`config.mk`:
```
export PLATFORM = asap7
export DESIGN_NAME = ieee_to_fp_11_18
export DESIGN_NICKNAME = d
export VERILOG_FILES = /design/src/rtl/ieee_to_fp_11_18_pkg.sv /design/src/rtl/fp_round_rne.sv /design/src/rtl/ieee_to_fp_11_18.sv
export SDC_FILE = /design/constraint.sdc
export NUM_CORES = 1
export LEC_CHECK = 0
export BUFFER_PORTS_ARGS = -buffer_cell BUFx4_ASAP7_75t_R
export CORE_ASPECT_RATIO = 0.75
export CORE_UTILIZATION = 60
export CORNER = BC
export CTS_BUF_LIST = BUFx8_ASAP7_75t_R BUFx16f_ASAP7_75t_R
export CTS_CLUSTER_DIAMETER = 25
export DETAILED_ROUTE_END_ITERATION = 6
export PLACE_DENSITY_LB_ADDON = 0.1
export SKIP_CTS_REPAIR_TIMING = 1
export SLEW_MARGIN = 25
export SYNTH_ARGS = -nofsm -noshare
export SYNTH_HDL_FRONTEND = slang
export SYNTH_SLANG_ARGS = --single-unit
```
`constraint.sdc`:
```
# times in ps, capacitances in fF
create_clock -name clk -period 530 [get_ports clk]
set_clock_uncertainty 15 [all_clocks]
set_input_delay 79.5 -clock clk [delete_from_list [all_inputs] [get_ports clk]]
set_output_delay 79.5 -clock clk [all_outputs]
set_load 3 [all_outputs]
```
`src/rtl/ieee_to_fp_11_18_pkg.sv`:
```
// Shared definitions for the binary64 -> FloPoCo 11_18 operand feeder:
// IEEE field positions, exception codes and the FloPoCo word layout.
package ieee_to_fp_11_18_pkg;

  localparam int unsigned WE           = 11;
  localparam int unsigned BIAS         = 1023;
  localparam int unsigned IEEE_W       = 64;
  localparam int unsigned IEEE_SIGN    = 63;
  localparam int unsigned IEEE_EXP_LSB = 52;
  localparam int unsigned IEEE_FRAC_W  = 52;
  localparam int unsigned FP_WF        = 18;
  localparam int unsigned FP_W         = FP_WF + WE + 3;

  typedef enum logic [1:0] {
    EXN_ZERO = 2'b00,
    EXN_NORM = 2'b01,
    EXN_INF  = 2'b10,
    EXN_NAN  = 2'b11
  } exn_e;

  // exn [31:30], sign [29], exponent [28:18], fraction [17:0]
  typedef struct packed {
    exn_e             exn;
    logic             sign;
    logic [WE-1:0]    exp;
    logic [FP_WF-1:0] frac;
  } fp_11_18_t;

endpackage

```
`src/rtl/fp_round_rne.sv`:
```
// Round-to-nearest-even increment of a truncated fraction; carry flags
// a fraction overflow that the caller folds into the exponent.
module fp_round_rne #(
  parameter int unsigned WF = 18
) (
  input  logic [WF-1:0] keep_i,
  input  logic          guard_i,
  input  logic          sticky_i,
  output logic          carry_o,
  output logic [WF-1:0] frac_o
);

  logic round_up;

  assign round_up           = guard_i & (sticky_i | keep_i[0]);
  assign {carry_o, frac_o}  = {1'b0, keep_i} + (WF+1)'(round_up);

endmodule

```
`src/rtl/ieee_to_fp_11_18.sv`:
```
// Streaming binary64 -> FloPoCo 11_18 converter: stage 1 decodes and
// classifies, stage 2 rounds and packs; saturating status counters.
module ieee_to_fp_11_18
  import ieee_to_fp_11_18_pkg::*;
#(
  parameter int unsigned WF    = 18,
  parameter int unsigned CNT_W = 16
) (
  input  logic              clk,
  input  logic              rst,
  input  logic              in_valid,
  output logic              in_ready,
  input  logic [63:0]       in_data,
  output logic              out_valid,
  input  logic              out_ready,
  output logic [WF+13:0]    out_data,
  input  logic              cnt_clr,
  output logic [CNT_W-1:0]  subnorm_cnt,
  output logic [CNT_W-1:0]  inexact_cnt
);

  localparam int unsigned OW = WF + 14;

  logic                   s1_adv, acc;
  logic [WE-1:0]          e_in;
  logic [IEEE_FRAC_W-1:0] f_in;
  logic [WF-1:0]          keep_in;
  logic                   guard_in, sticky_in, subnorm_in, inexact_in;
  exn_e                   cls_in;

  logic                   s1_valid_q, s1_valid_d;
  logic                   s1_sign_q, s1_sign_d;
  logic [WE-1:0]          s1_exp_q, s1_exp_d;
  exn_e                   s1_cls_q, s1_cls_d;
  logic [WF-1:0]          s1_keep_q, s1_keep_d;
  logic                   s1_guard_q, s1_guard_d;
  logic                   s1_sticky_q, s1_sticky_d;
  logic                   s2_valid_q, s2_valid_d;
  logic [OW-1:0]          out_data_q, out_data_d;
  logic [CNT_W-1:0]       sub_q, sub_d, inx_q, inx_d;

  logic                   rnd_carry;
  logic [WF-1:0]          rnd_frac;
  logic [WE-1:0]          exp_norm;
  logic [OW-1:0]          pack_c;

  assign e_in      = in_data[IEEE_SIGN-1:IEEE_EXP_LSB];
  assign f_in      = in_data[IEEE_FRAC_W-1:0];
  assign keep_in   = f_in[IEEE_FRAC_W-1 -: WF];
  assign guard_in  = f_in[IEEE_FRAC_W-1-WF];
  assign sticky_in = |f_in[IEEE_FRAC_W-2-WF:0];

  assign s1_adv    = !s2_valid_q | out_ready;
  assign in_ready  = !s1_valid_q | s1_adv;
  assign acc       = in_valid & in_ready;
  assign out_valid = s2_valid_q;
  assign out_data  = out_data_q;
  assign subnorm_cnt = sub_q;
  assign inexact_cnt = inx_q;

  // Input classification; subnormals are flushed to zero
  always_comb begin
    cls_in = EXN_NORM;
    if (e_in == '0)
      cls_in = EXN_ZERO;
    else if (e_in == '1)
      cls_in = (f_in == '0) ? EXN_INF : EXN_NAN;
  end

  assign subnorm_in = (e_in == '0) && (f_in != '0);
  assign inexact_in = (cls_in == EXN_NORM) && (guard_in | sticky_in);

  fp_round_rne #(.WF(WF)) u_round (
    .keep_i   (s1_keep_q),
    .guard_i  (s1_guard_q),
    .sticky_i (s1_sticky_q),
    .carry_o  (rnd_carry),
    .frac_o   (rnd_frac)
  );

  // Exponent 2046 with carry becomes 2047 and stays normal in FloPoCo
  assign exp_norm = s1_exp_q + WE'(rnd_carry);

  always_comb begin
    pack_c = {s1_cls_q, s1_sign_q, WE'(0), WF'(0)};
    if (s1_cls_q == EXN_NORM)
      pack_c = {EXN_NORM, s1_sign_q, exp_norm, rnd_frac};
  end

  always_comb begin
    s1_valid_d  = s1_valid_q;
    s1_sign_d   = s1_sign_q;
    s1_exp_d    = s1_exp_q;
    s1_cls_d    = s1_cls_q;
    s1_keep_d   = s1_keep_q;
    s1_guard_d  = s1_guard_q;
    s1_sticky_d = s1_sticky_q;
    s2_valid_d  = s2_valid_q;
    out_data_d  = out_data_q;
    sub_d       = sub_q;
    inx_d       = inx_q;

    if (in_ready)
      s1_valid_d = in_valid;
    if (acc) begin
      s1_sign_d   = in_data[IEEE_SIGN];
      s1_exp_d    = e_in;
      s1_cls_d    = cls_in;
      s1_keep_d   = keep_in;
      s1_guard_d  = guard_in;
      s1_sticky_d = sticky_in;
    end

    if (s1_adv)
      s2_valid_d = s1_valid_q;
    if (s1_adv && s1_valid_q)
      out_data_d = pack_c;

    // Clear wins over a same-cycle increment
    if (cnt_clr) begin
      sub_d = '0;
      inx_d = '0;
    end else if (acc) begin
      if (subnorm_in && (sub_q != '1))
        sub_d = sub_q + CNT_W'(1);
      if (inexact_in && (inx_q != '1))
        inx_d = inx_q + CNT_W'(1);
    end
  end

  always_ff @(posedge clk or posedge rst) begin
    if (rst) begin
      s1_valid_q  <= 1'b0;
      s1_sign_q   <= 1'b0;
      s1_exp_q    <= '0;
      s1_cls_q    <= EXN_ZERO;
      s1_keep_q   <= '0;
      s1_guard_q  <= 1'b0;
      s1_sticky_q <= 1'b0;
      s2_valid_q  <= 1'b0;
      out_data_q  <= '0;
      sub_q       <= '0;
      inx_q       <= '0;
    end else begin
      s1_valid_q  <= s1_valid_d;
      s1_sign_q   <= s1_sign_d;
      s1_exp_q    <= s1_exp_d;
      s1_cls_q    <= s1_cls_d;
      s1_keep_q   <= s1_keep_d;
      s1_guard_q  <= s1_guard_d;
      s1_sticky_q <= s1_sticky_d;
      s2_valid_q  <= s2_valid_d;
      out_data_q  <= out_data_d;
      sub_q       <= sub_d;
      inx_q       <= inx_d;
    end
  end

endmodule

```
# == Word level (Yosys, flattened, before mapping) ==
# Cells that the tools add are included.
# totals
ff_bits,100
inputBits,69
out_inout_bits,66
word_cells,52
# classes
add_sub_neg,4
eq_ne,5
muxes,10
bitwise,6
reduce_logical,16
# ops
operator,count
16-bit 2-to-1 mux,6
52-bit zero test,1
52-bit nonzero test,1
33-bit OR reduction,1
16-bit by 1-bit adder with 16-bit output (second input constant),2
32-bit 2-to-1 mux,1
16-bit inequality test (second input constant),2
18-bit by 1-bit adder with 19-bit output,1
11-bit by 1-bit adder with 11-bit output,1
11-bit == test (second input constant),1
11-bit zero test,1
2-bit nonzero test,3
1-bit logical AND,5
2-bit by 1-bit == test with 1-bit output (second input constant),2
2-bit 2-to-1 mux,2
1-bit bitwise OR,4
2-bit AND reduction,2
1-bit bitwise AND,2
1-bit zero test,2
1-bit 2-to-1 mux,1

# == Longest topological paths before layout ==
# Gate-level depths: netlist of run 1.
# logic_depth
ltp_word,10
ltp_mapped,8
ltp_nobuf,6

# == Modules after synthesis ==
# From an unflattened synthesis of run 1, not the netlist that was laid out.
# unflattened
hier_cells,550
area_unflattened_um2,79.548
# by_module_without_submodules
module,instances,cells_per_inst,area_each_um2,seq_area_each_um2
ieee_to_fp_11_18,1,507,74.343,37.908
fp_round_rne,1,43,5.205,0.000

# == Least setup slack after synthesis of run 1 ==
# No wires, ideal clock.
# synth_path
path_type,in2reg
start,in in_data[21]
end,reg inx_q[5] (netlist: inexact_cnt[5])
setup_time_ps,14.9
arrival_time_ps,263.4
required_time_ps,500.1
slack_ps,236.7
stages,7
n_path_buf,1
path_cell_list,OR4x1 -> OR5x1 -> NOR3x1 -> AOI211x1 -> BUFx3 -> NAND2x1 -> AND3x1
# synth_via
elab_chain_cells,9
word_cells_on_any_way,11
cone_classes,eq/ne: 1; mux: 3; bitwise: 1; reduce/logical: 6
# synth_lines
element,line,rtl
from (decl),ieee_to_fp_11_18.sv:13,"input logic [63:0] in_data,"
52-bit zero test,ieee_to_fp_11_18.sv:67,cls_in = (f_in == '0) ? EXN_INF : EXN_NAN;
1-bit 2-to-1 mux,ieee_to_fp_11_18.sv:67,
2-bit 2-to-1 mux,ieee_to_fp_11_18.sv:66,else if (e_in == '1)
2-bit 2-to-1 mux,ieee_to_fp_11_18.sv:64,if (e_in == '0)
2-bit by 1-bit == test with 1-bit output,ieee_to_fp_11_18.sv:71,assign inexact_in = (cls_in == EXN_NORM) && (guard_in | sticky_in);
1-bit logical AND (*),ieee_to_fp_11_18.sv:71,
1-bit logical AND (*),ieee_to_fp_11_18.sv:126,if (inexact_in && (inx_q != '1))
2-bit nonzero test (no source line) (*),-,
2-bit AND reduction (no source line) (*),-,
to (signal assigned),ieee_to_fp_11_18.sv:155,inx_q <= inx_d;
to (decl),ieee_to_fp_11_18.sv:40,"logic [CNT_W-1:0] sub_q, sub_d, inx_q, inx_d;"
# Every way passes the cells marked *; elsewhere a longest branch is shown, timed or not.
# A chain may end at the register's enable or synchronous reset.

# == Final worst setup path of run 1 ==
# layout_path
start,in in_data[21]
end,reg inx_q[6] (netlist: inexact_cnt[6])
# The elaborated chain is that of the path after synthesis.

==> results of run 1 <==
-- state kept, by name (all words and copies together) (netlist names) --
register,count
inexact_cnt,16
s1_valid_q,1
s1_sign_q,1
subnorm_cnt,16
s1_exp_q,11
s1_cls_q,2
s1_sticky_q,1
out_valid,1
out_data,32
s1_guard_q,1
s1_keep_q,18
-- worst paths after layout --
check                           startpoint               to  cells past startpoint
setup / recovery               in_data[21]   inexact_cnt[6]                      7
hold / removal             subnorm_cnt[15]  subnorm_cnt[15]                      1
setup reg to reg            inexact_cnt[0]   inexact_cnt[6]                      6
hold reg to reg            subnorm_cnt[15]  subnorm_cnt[15]                      1
max in group asynchronous              rst  inexact_cnt[15]                      3
min in group asynchronous              rst   subnorm_cnt[4]                      2
-- cell usage in the layout, fill, tap and decap left out, drive strengths merged, types with 14 or more instances in the layout --
cell type,n
AO21,19
NAND2,51
BUF,148
OAI21,17
AO32,21
OA21,42
OR3,33
TIEHI,100
OR2,14
INV,84
DFFASRHQN,100
AND3,21
OR4,28
-- routing by layer --
layer | global-route usage | wire length (um) | vias to the layer above
M1 | - | - | 2169
M2 | 0.2573 | 550 | 3110
M3 | 0.2116 | 727 | 477
M4 | 0.03513 | 186 | 105
M5 | 0.04137 | 109 | 0
M6 | 0 | 0 | 0
M7 | 0 | 0 | -
-- per-stage QoR --
stage | cell area (um2) | std cells | setup WS, ps | power (mW) | hold WS [ps]
2_1_floorplan | 80.42 | 621 | 236.7 | 0.4122 | 24.86
3_3_place_gp | 94.70 | 805 | 177.8 | 0.4774 | 26.39
3_5_place_dp | 95.34 | 807 | 170.6 | 0.4818 | 26.70
4_1_cts | 97.55 | 823 | 213.8 | 0.6704 | 26.92
5_1_grt | 97.55 | 823 | 203.7 | 0.6878 | 29.42
6_report | 97.55 | 823 | 211.0 | 0.6696 | 27.08
-- power by group --
| group | switching [mW] | internal, mW |
|---|---|---|
| clock network | 0.101 | 0.0914 |
| logic | 0.0934 | 0.0995 |
| registers | 0.0268 | 0.257 |
-- worst max-delay path: stages --
cell and delay, ps:
BUFx4 16, OR4x1 26, OR5x1 39, NOR3x1 18, AOI211x1 82, NAND2x1 42, OA211x2 27
-- cell families (layout without fill, tap and decap cells) --
| logic type | after synthesis | in the layout | synth area share |
|---|---|---|---|
| buffers and inverters | 100 | 232 | 0.06630 |
| AND/OR/NAND/NOR | 182 | 182 | 0.2232 |
| AO/OA/AOI/OAI | 131 | 131 | 0.1949 |
| XOR/XNOR | 8 | 8 | 0.01686 |
| flip-flops | 100 | 100 | 0.4982 |
| other | 1 | 100 | 0.0005748 |
-- layout make-up --
cell class                 instances  area, um2
timing repair buffer             138      14.49
clock buffer                      10      1.750
multi-input combinational        321      33.10
inverter                          78      3.426
tap                               70      2.041
tie                              100      4.374
sequential                       100      37.91
fill                             598      24.92
clock inverter                     6     0.4666
==> impl_metrics.ini, run 1 <==
[yosys]
synth_warnings = 1
synth_cells = 522
ys_seq_area_frac = 0.4982
synth-seq-cells = 100
synth_ff_type = DFFASRHQNx1
synthDistinctLibCells = 30
yosys.area.top_type_share = 0.4982
synth_common_cells = DFFASRHQNx1, INVx1, NAND2x1
synth_area_leaders = DFFASRHQNx1, NAND2x1, OA21x2
synth_top_area_cell = DFFASRHQNx1
synth_most_common_cell = DFFASRHQNx1
syn_area_um2 = 76.09
avgSynthCellArea_um2 = 0.1458
async_flop_share = 1.000

[placed_design]
portBuffers = 134
gp_congestion = 0.5611
dp_hpwl_um = 1236

[setup_path]
crit_required_ps = 542
critPathCaptureType = register
path_class = input pin to register
r2r_setup_slack_ps = 219
crit_path_max_fanout = 19
critPathArrivalTime_ps = 331
start_kind = input pin

[final_layout]
diodes = 0
syn2layout_area_growth_pct = 28.20
drive_gt1_frac = 0.3174
layout.nets = 817
fin_util = 0.7965

[sta]
maxSlewViolCount = 0
relSlewSlack = 0.4594
period_minus_slack_ps = 319.0
worst-slew-pin-transition_ps = 173.0
setup_violations = 0
fmax_mhz = 3135
tns_ps = 0
hold_viol_final = 0
timing.final.crit_share = 0.6018
rsz0062_at_grt = false

[pwr]
ir_drop_mv = 2.860
p_leak_nw = 48.47
power_density_nw_per_um2 = 6864

[clock_tree]
insertion_delay_ps = 42
numCtsBuffers = 9
cts_root_buf = BUFx8
clockBufferDepth = 2
clk_pin_slew_ps = 15
numClockSinks = 100
cts_max_level = 3
cts_tree = built

[routing]
drc = 0
antenna_left = 0
wl_per_cell_um = 1.911
via_per_inst = 7.122
via_count = 5861
drt_iter0_markers = 196
routed_wl_um = 1573
dr.pass1.iters = 4

[global_route]
grt_max_degree = 63
grt_first_pass_wirelength_um = 2569
overflow = 0
grt_use_total = 0.1102
grt_pass1_vias = 5468

[floorplan]
die_w_um = 15.00
die_y_um = 11.75
placementRows = 35
ios = 135
core-area_um2 = 122.5
dieArea_um2 = 176.3
start_util = 0.6213

[min_path]
hold_class = register to register

[status]
outcome = finished clean

[flow_run]
maxCapViolCount = 0
Power figures use the tool's default switching activity.
==> run 2: changes to the inputs <==
--- a/config.mk
+++ b/config.mk
@@ -7,7 +7,7 @@
 export LEC_CHECK = 0
 export BUFFER_PORTS_ARGS = -buffer_cell BUFx4_ASAP7_75t_R
 export CORE_ASPECT_RATIO = 0.75
-export CORE_UTILIZATION = 60
+export CORE_UTILIZATION = 55
 export CORNER = BC
 export CTS_BUF_LIST = BUFx8_ASAP7_75t_R BUFx16f_ASAP7_75t_R
 export CTS_CLUSTER_DIAMETER = 25
==> constraint.sdc (replaced) <==
# times in ps, capacitances in fF
create_clock -name clk -period 330 [get_ports clk]
set_clock_uncertainty 15 [all_clocks]
set_input_delay 49.5 -clock clk [delete_from_list [all_inputs] [get_ports clk]]
set_output_delay 49.5 -clock clk [all_outputs]
set_load 3 [all_outputs]
==> impl_metrics.ini, run 2 (same netlist as run 1, synthesis figures left out) <==
[setup_path]
crit_path_max_fanout = 7
start_kind = register
critPathArrivalTime_ps = 310
crit_required_ps = 343
path_class = register to register
critPathCaptureType = register

[pwr]
p_leak_nw = 48.12
ir_drop_mv = 3.855
power_density_nw_per_um2 = 10960

[sta]
tns_ps = 0
setup_violations = 0
rsz0062_at_grt = false
period_minus_slack_ps = 297.4
worst-slew-pin-transition_ps = 156.7
relSlewSlack = 0.5102
maxSlewViolCount = 0
fmax_mhz = 3363
hold_viol_final = 0
timing.final.crit_share = 0.9012

[global_route]
overflow = 0
grt_pass1_vias = 5451
grt_first_pass_wirelength_um = 2606
grt_max_degree = 63
grt_use_total = 0.1046

[final_layout]
drive_gt1_frac = 0.3152
layout_common_cells = BUFx4, DFFASRHQNx1, TIEHIx1
fin_util = 0.7194
layout.nets = 819
fillers = 721
layout_commonest_cell = BUFx4
syn2layout_area_growth_pct = 28.01
largest_reg_flops = 32
diodes = 0

[floorplan]
die_y_um = 12.19
placementRows = 37
start_util = 0.5620
die_w_um = 15.58
core-area_um2 = 135.4
dieArea_um2 = 189.9
ios = 135

[clock_tree]
insertion_delay_ps = 43
clockBufferDepth = 2
cts_tree = built
cts_root_buf = BUFx8
numCtsBuffers = 9
clk_pin_slew_ps = 15
numClockSinks = 100
cts_max_level = 3

[routing]
wl_m2_um = 573
wl_m4_um = 200
dr.pass1.iters = 4
dr_wl_m3_um = 742
antenna_left = 0
via_per_inst = 7.060
drc = 0
via_count = 5853
drt_iter0_markers = 126
wl_per_cell_um = 1.928
routed_wl_um = 1598

[placed_design]
portBuffers = 134
dp_hpwl_um = 1249
gp_congestion = 0.5802

[min_path]
hold_class = input pin to register

[flow_run]
maxCapViolCount = 0

[status]
outcome = finished clean
run 2: worst paths after layout:
check,startpoint,end,slack [ps],depth (start not counted)
min in group asynchronous,rst,subnorm_cnt[4],24,2
hold / removal,cnt_clr,subnorm_cnt[15],7,2
hold reg to reg,subnorm_cnt[15],subnorm_cnt[15],28,1
max in group asynchronous,rst,out_data[16],199,3
setup / recovery,s1_keep_q[0],out_data[22],33,6
setup reg to reg,s1_keep_q[0],out_data[22],33,6
run 2: critical path, stage by stage (launching register included):
cell and delay, ps:
DFFASRHQNx1 54, OR4x1 44, OR5x1 48, OR4x1 40, OR4x1 37, XOR2x2 28
AO22x2 15
run 2: where the power goes:
part | switching (mW) | internal (mW)
logic | 0.151 | 0.159
registers | 0.0425 | 0.414
clock network | 0.157 | 0.145
total | 0.351 | 0.717
run 2: cell type report:
type	count	area [um2]	area share
sequential	100	37.91	0.3892
multi-input combinational	321	33.10	0.3398
timing repair buffer	140	14.30	0.1468
tie	100	4.374	0.04490
inverter	78	3.426	0.03517
tap	74	2.158	0.02215
clock buffer	10	1.750	0.01796
clock inverter	6	0.3937	0.004041
run 2: stage by stage:
step / power, mW / hold WS (ps) / cells / instance area [um2] / worst slack (ps)
6_report: 1.068 / 7.229 / 829 / 97.41 / 32.61
5_1_grt: 1.101 / 5.104 / 829 / 97.41 / 26.06
2_1_floorplan: 0.6620 / 24.86 / 621 / 80.42 / 52.23
3_5_place_dp: 0.7738 / 27.60 / 812 / 95.19 / 37.15
4_1_cts: 1.071 / 0.8454 / 828 / 97.34 / 34.08
3_3_place_gp: 0.7701 / 26.55 / 812 / 95.19 / 42.24
run 2: layer usage:
| layer | share of wire | vias to the layer above | GRT usage |
|---|---|---|---|
| M7 | 0 | - | 0 |
| M6 | 0 | 0 | 0 |
| M5 | 0.051 | 0 | 0.03821 |
| M4 | 0.13 | 105 | 0.03561 |
| M3 | 0.46 | 443 | 0.1957 |
| M2 | 0.36 | 3132 | 0.2492 |
| M1 | - | 2173 | - |
==> run 3: changes to the inputs <==
--- a/config.mk
+++ b/config.mk
@@ -7,7 +7,7 @@
 export LEC_CHECK = 0
 export BUFFER_PORTS_ARGS = -buffer_cell BUFx4_ASAP7_75t_R
 export CORE_ASPECT_RATIO = 0.75
-export CORE_UTILIZATION = 55
+export CORE_UTILIZATION = 50
 export CORNER = BC
 export CTS_BUF_LIST = BUFx8_ASAP7_75t_R BUFx16f_ASAP7_75t_R
 export CTS_CLUSTER_DIAMETER = 25
==> constraint.sdc (replaced) <==
# times in ps, capacitances in fF
create_clock -name clk -period 240 [get_ports clk]
set_clock_uncertainty 15 [all_clocks]
set_input_delay 36 -clock clk [delete_from_list [all_inputs] [get_ports clk]]
set_output_delay 36 -clock clk [all_outputs]
set_load 3 [all_outputs]
==> impl_metrics.ini, run 3 (same netlist as run 1, synthesis figures left out) <==
[setup_path]
crit_path_max_fanout = 3
worstPathCellList = OR4x1, OR5x1, OR4x1, OR4x1, XOR2x2, AO22x2
path_class = register to register
cp_slowest_stage_delay_ps = 45
start_kind = register
cp_slowest_cell = DFFASRHQNx1
crit_top_cell = OR4x1
critPathArrivalTime_ps = 270
critPathCaptureType = register
crit_required_ps = 254

[sta]
worst-slew-pin-transition_ps = 117.7
setup_slack_ps = -16.03
rsz0062_at_grt = true
fmax_mhz = 3906
hold-worst-slack_ps = 2.719
maxSlewViolCount = 0
setup_violations = 13
hold_viol_final = 0
timing.final.crit_share = 1.067
relSlewSlack = 0.6322
period_minus_slack_ps = 256.0

[global_route]
overflow = 0
grt_max_degree = 63
grt_use_total = 0.1042
grt_pass1_vias = 5775
grt_first_pass_wirelength_um = 2811

[placed_design]
place_ws_ps = -8.979
dpl_cell_area_um2 = 101.9
portBuffers = 134
gp_congestion = 0.5708
numPlacedInstances = 884
dp_hpwl_um = 1349

[pwr]
p_sw_mw = 0.5157
clkPwrFrac = 0.293
comb_power_share = 0.320
power_density_nw_per_um2 = 14550
pwr-share-seq = 0.386
p_int_mw = 1.055
sw_frac_of_total = 0.3284
power_mw = 1.570
ir_drop_mv = 5.829
p_leak_nw = 59.08

[routing]
via_count = 6298
wl_per_cell_um = 1.874
via_per_inst = 6.686
drc = 0
wl_m4_um = 188
antenna_left = 0
routed_wl_um = 1765
drt_iter0_markers = 110
wl_m2_um = 653
dr_wl_m3_um = 846
dr.pass1.iters = 4

[clock_tree]
insertion_delay_ps = 44
numCtsBuffers = 9
clockBufferDepth = 2
clk_pin_slew_ps = 17
cts_root_buf = BUFx8
numClockSinks = 100
cts_max_level = 3
cts_tree = built

[final_layout]
layout_common_cells = BUFx4, DFFASRHQNx1, TIEHIx1
syn2layout_area_growth_pct = 41.83
largest_reg_flops = 32
fillers = 784
drive_gt1_frac = 0.4109
finalInstanceArea_um2 = 107.9
diodes = 0
layout_commonest_cell = BUFx4
fin_cells = 942
layout.nets = 928

[floorplan]
core-area_um2 = 149.5
start_util = 0.5088
die_w_um = 16.24
die_y_um = 12.68
ios = 135
placementRows = 39
dieArea_um2 = 206.0

[status]
violations = setup timing
outcome = complete, but fails checks

[min_path]
hold_class = input pin to register

[flow_run]
maxCapViolCount = 0
## run 3: metal layers
layer,part of all wire,up-vias,track usage
M6,0,0,0
M1,-,2390,-
M4,0.11,96,0.03478
M7,0,-,0
M3,0.48,413,0.1951
M5,0.043,0,0.03284
M2,0.37,3399,0.2528
## run 3: per-stage QoR
step,TNS [ps],utilization
6_report,-82.69,0.7217
5_1_grt,-131.6,0.7217
4_1_cts,-60.05,0.6993
3_5_place_dp,-95.28,0.6816
3_3_place_gp,-70.25,0.6816
2_1_floorplan,-324.0,-
## run 3: path summary, 6_finish.rpt
path                                  from               to  slack, ps  cells past startpoint
max reg2reg                     s1_guard_q     out_data[22]        -16                      6
max in group asynchronous              rst     out_data[20]        141                      4
min                                cnt_clr  subnorm_cnt[15]          3                      3
min in group asynchronous              rst        out_valid          4                      3
max                             s1_guard_q     out_data[22]        -16                      6
min reg2reg                subnorm_cnt[15]  subnorm_cnt[15]         29                      1
## run 3: power by group through the flow
stage,sequential [mW],combinational (mW),clock [mW]
3_3_place_gp,0.617,0.484,0
5_1_grt,0.610,0.525,0.485
3_5_place_dp,0.618,0.486,0
2_1_floorplan,0.634,0.277,0
6_report,0.606,0.503,0.461
4_1_cts,0.607,0.488,0.466
## run 3: final cells by class
cell class / instances / area, um2 / area share
Multi-Input combinational cell: 321 / 33.53 / 0.3107
Tie cell: 100 / 4.374 / 0.04053
Clock inverter: 5 / 0.7290 / 0.006755
Clock buffer: 11 / 1.925 / 0.01783
Timing Repair Buffer: 249 / 23.75 / 0.2201
Inverter: 78 / 3.426 / 0.03175
Sequential cell: 100 / 37.91 / 0.3513
Tap cell: 78 / 2.274 / 0.02108
## run 3: worst max-delay path: cells and delay by family (launching register included)
family	cells	cell delay, ps
AO/OA/AOI/OAI	1	15
flip-flops	1	45
AND/OR/NAND/NOR	4	137
XOR/XNOR	1	27
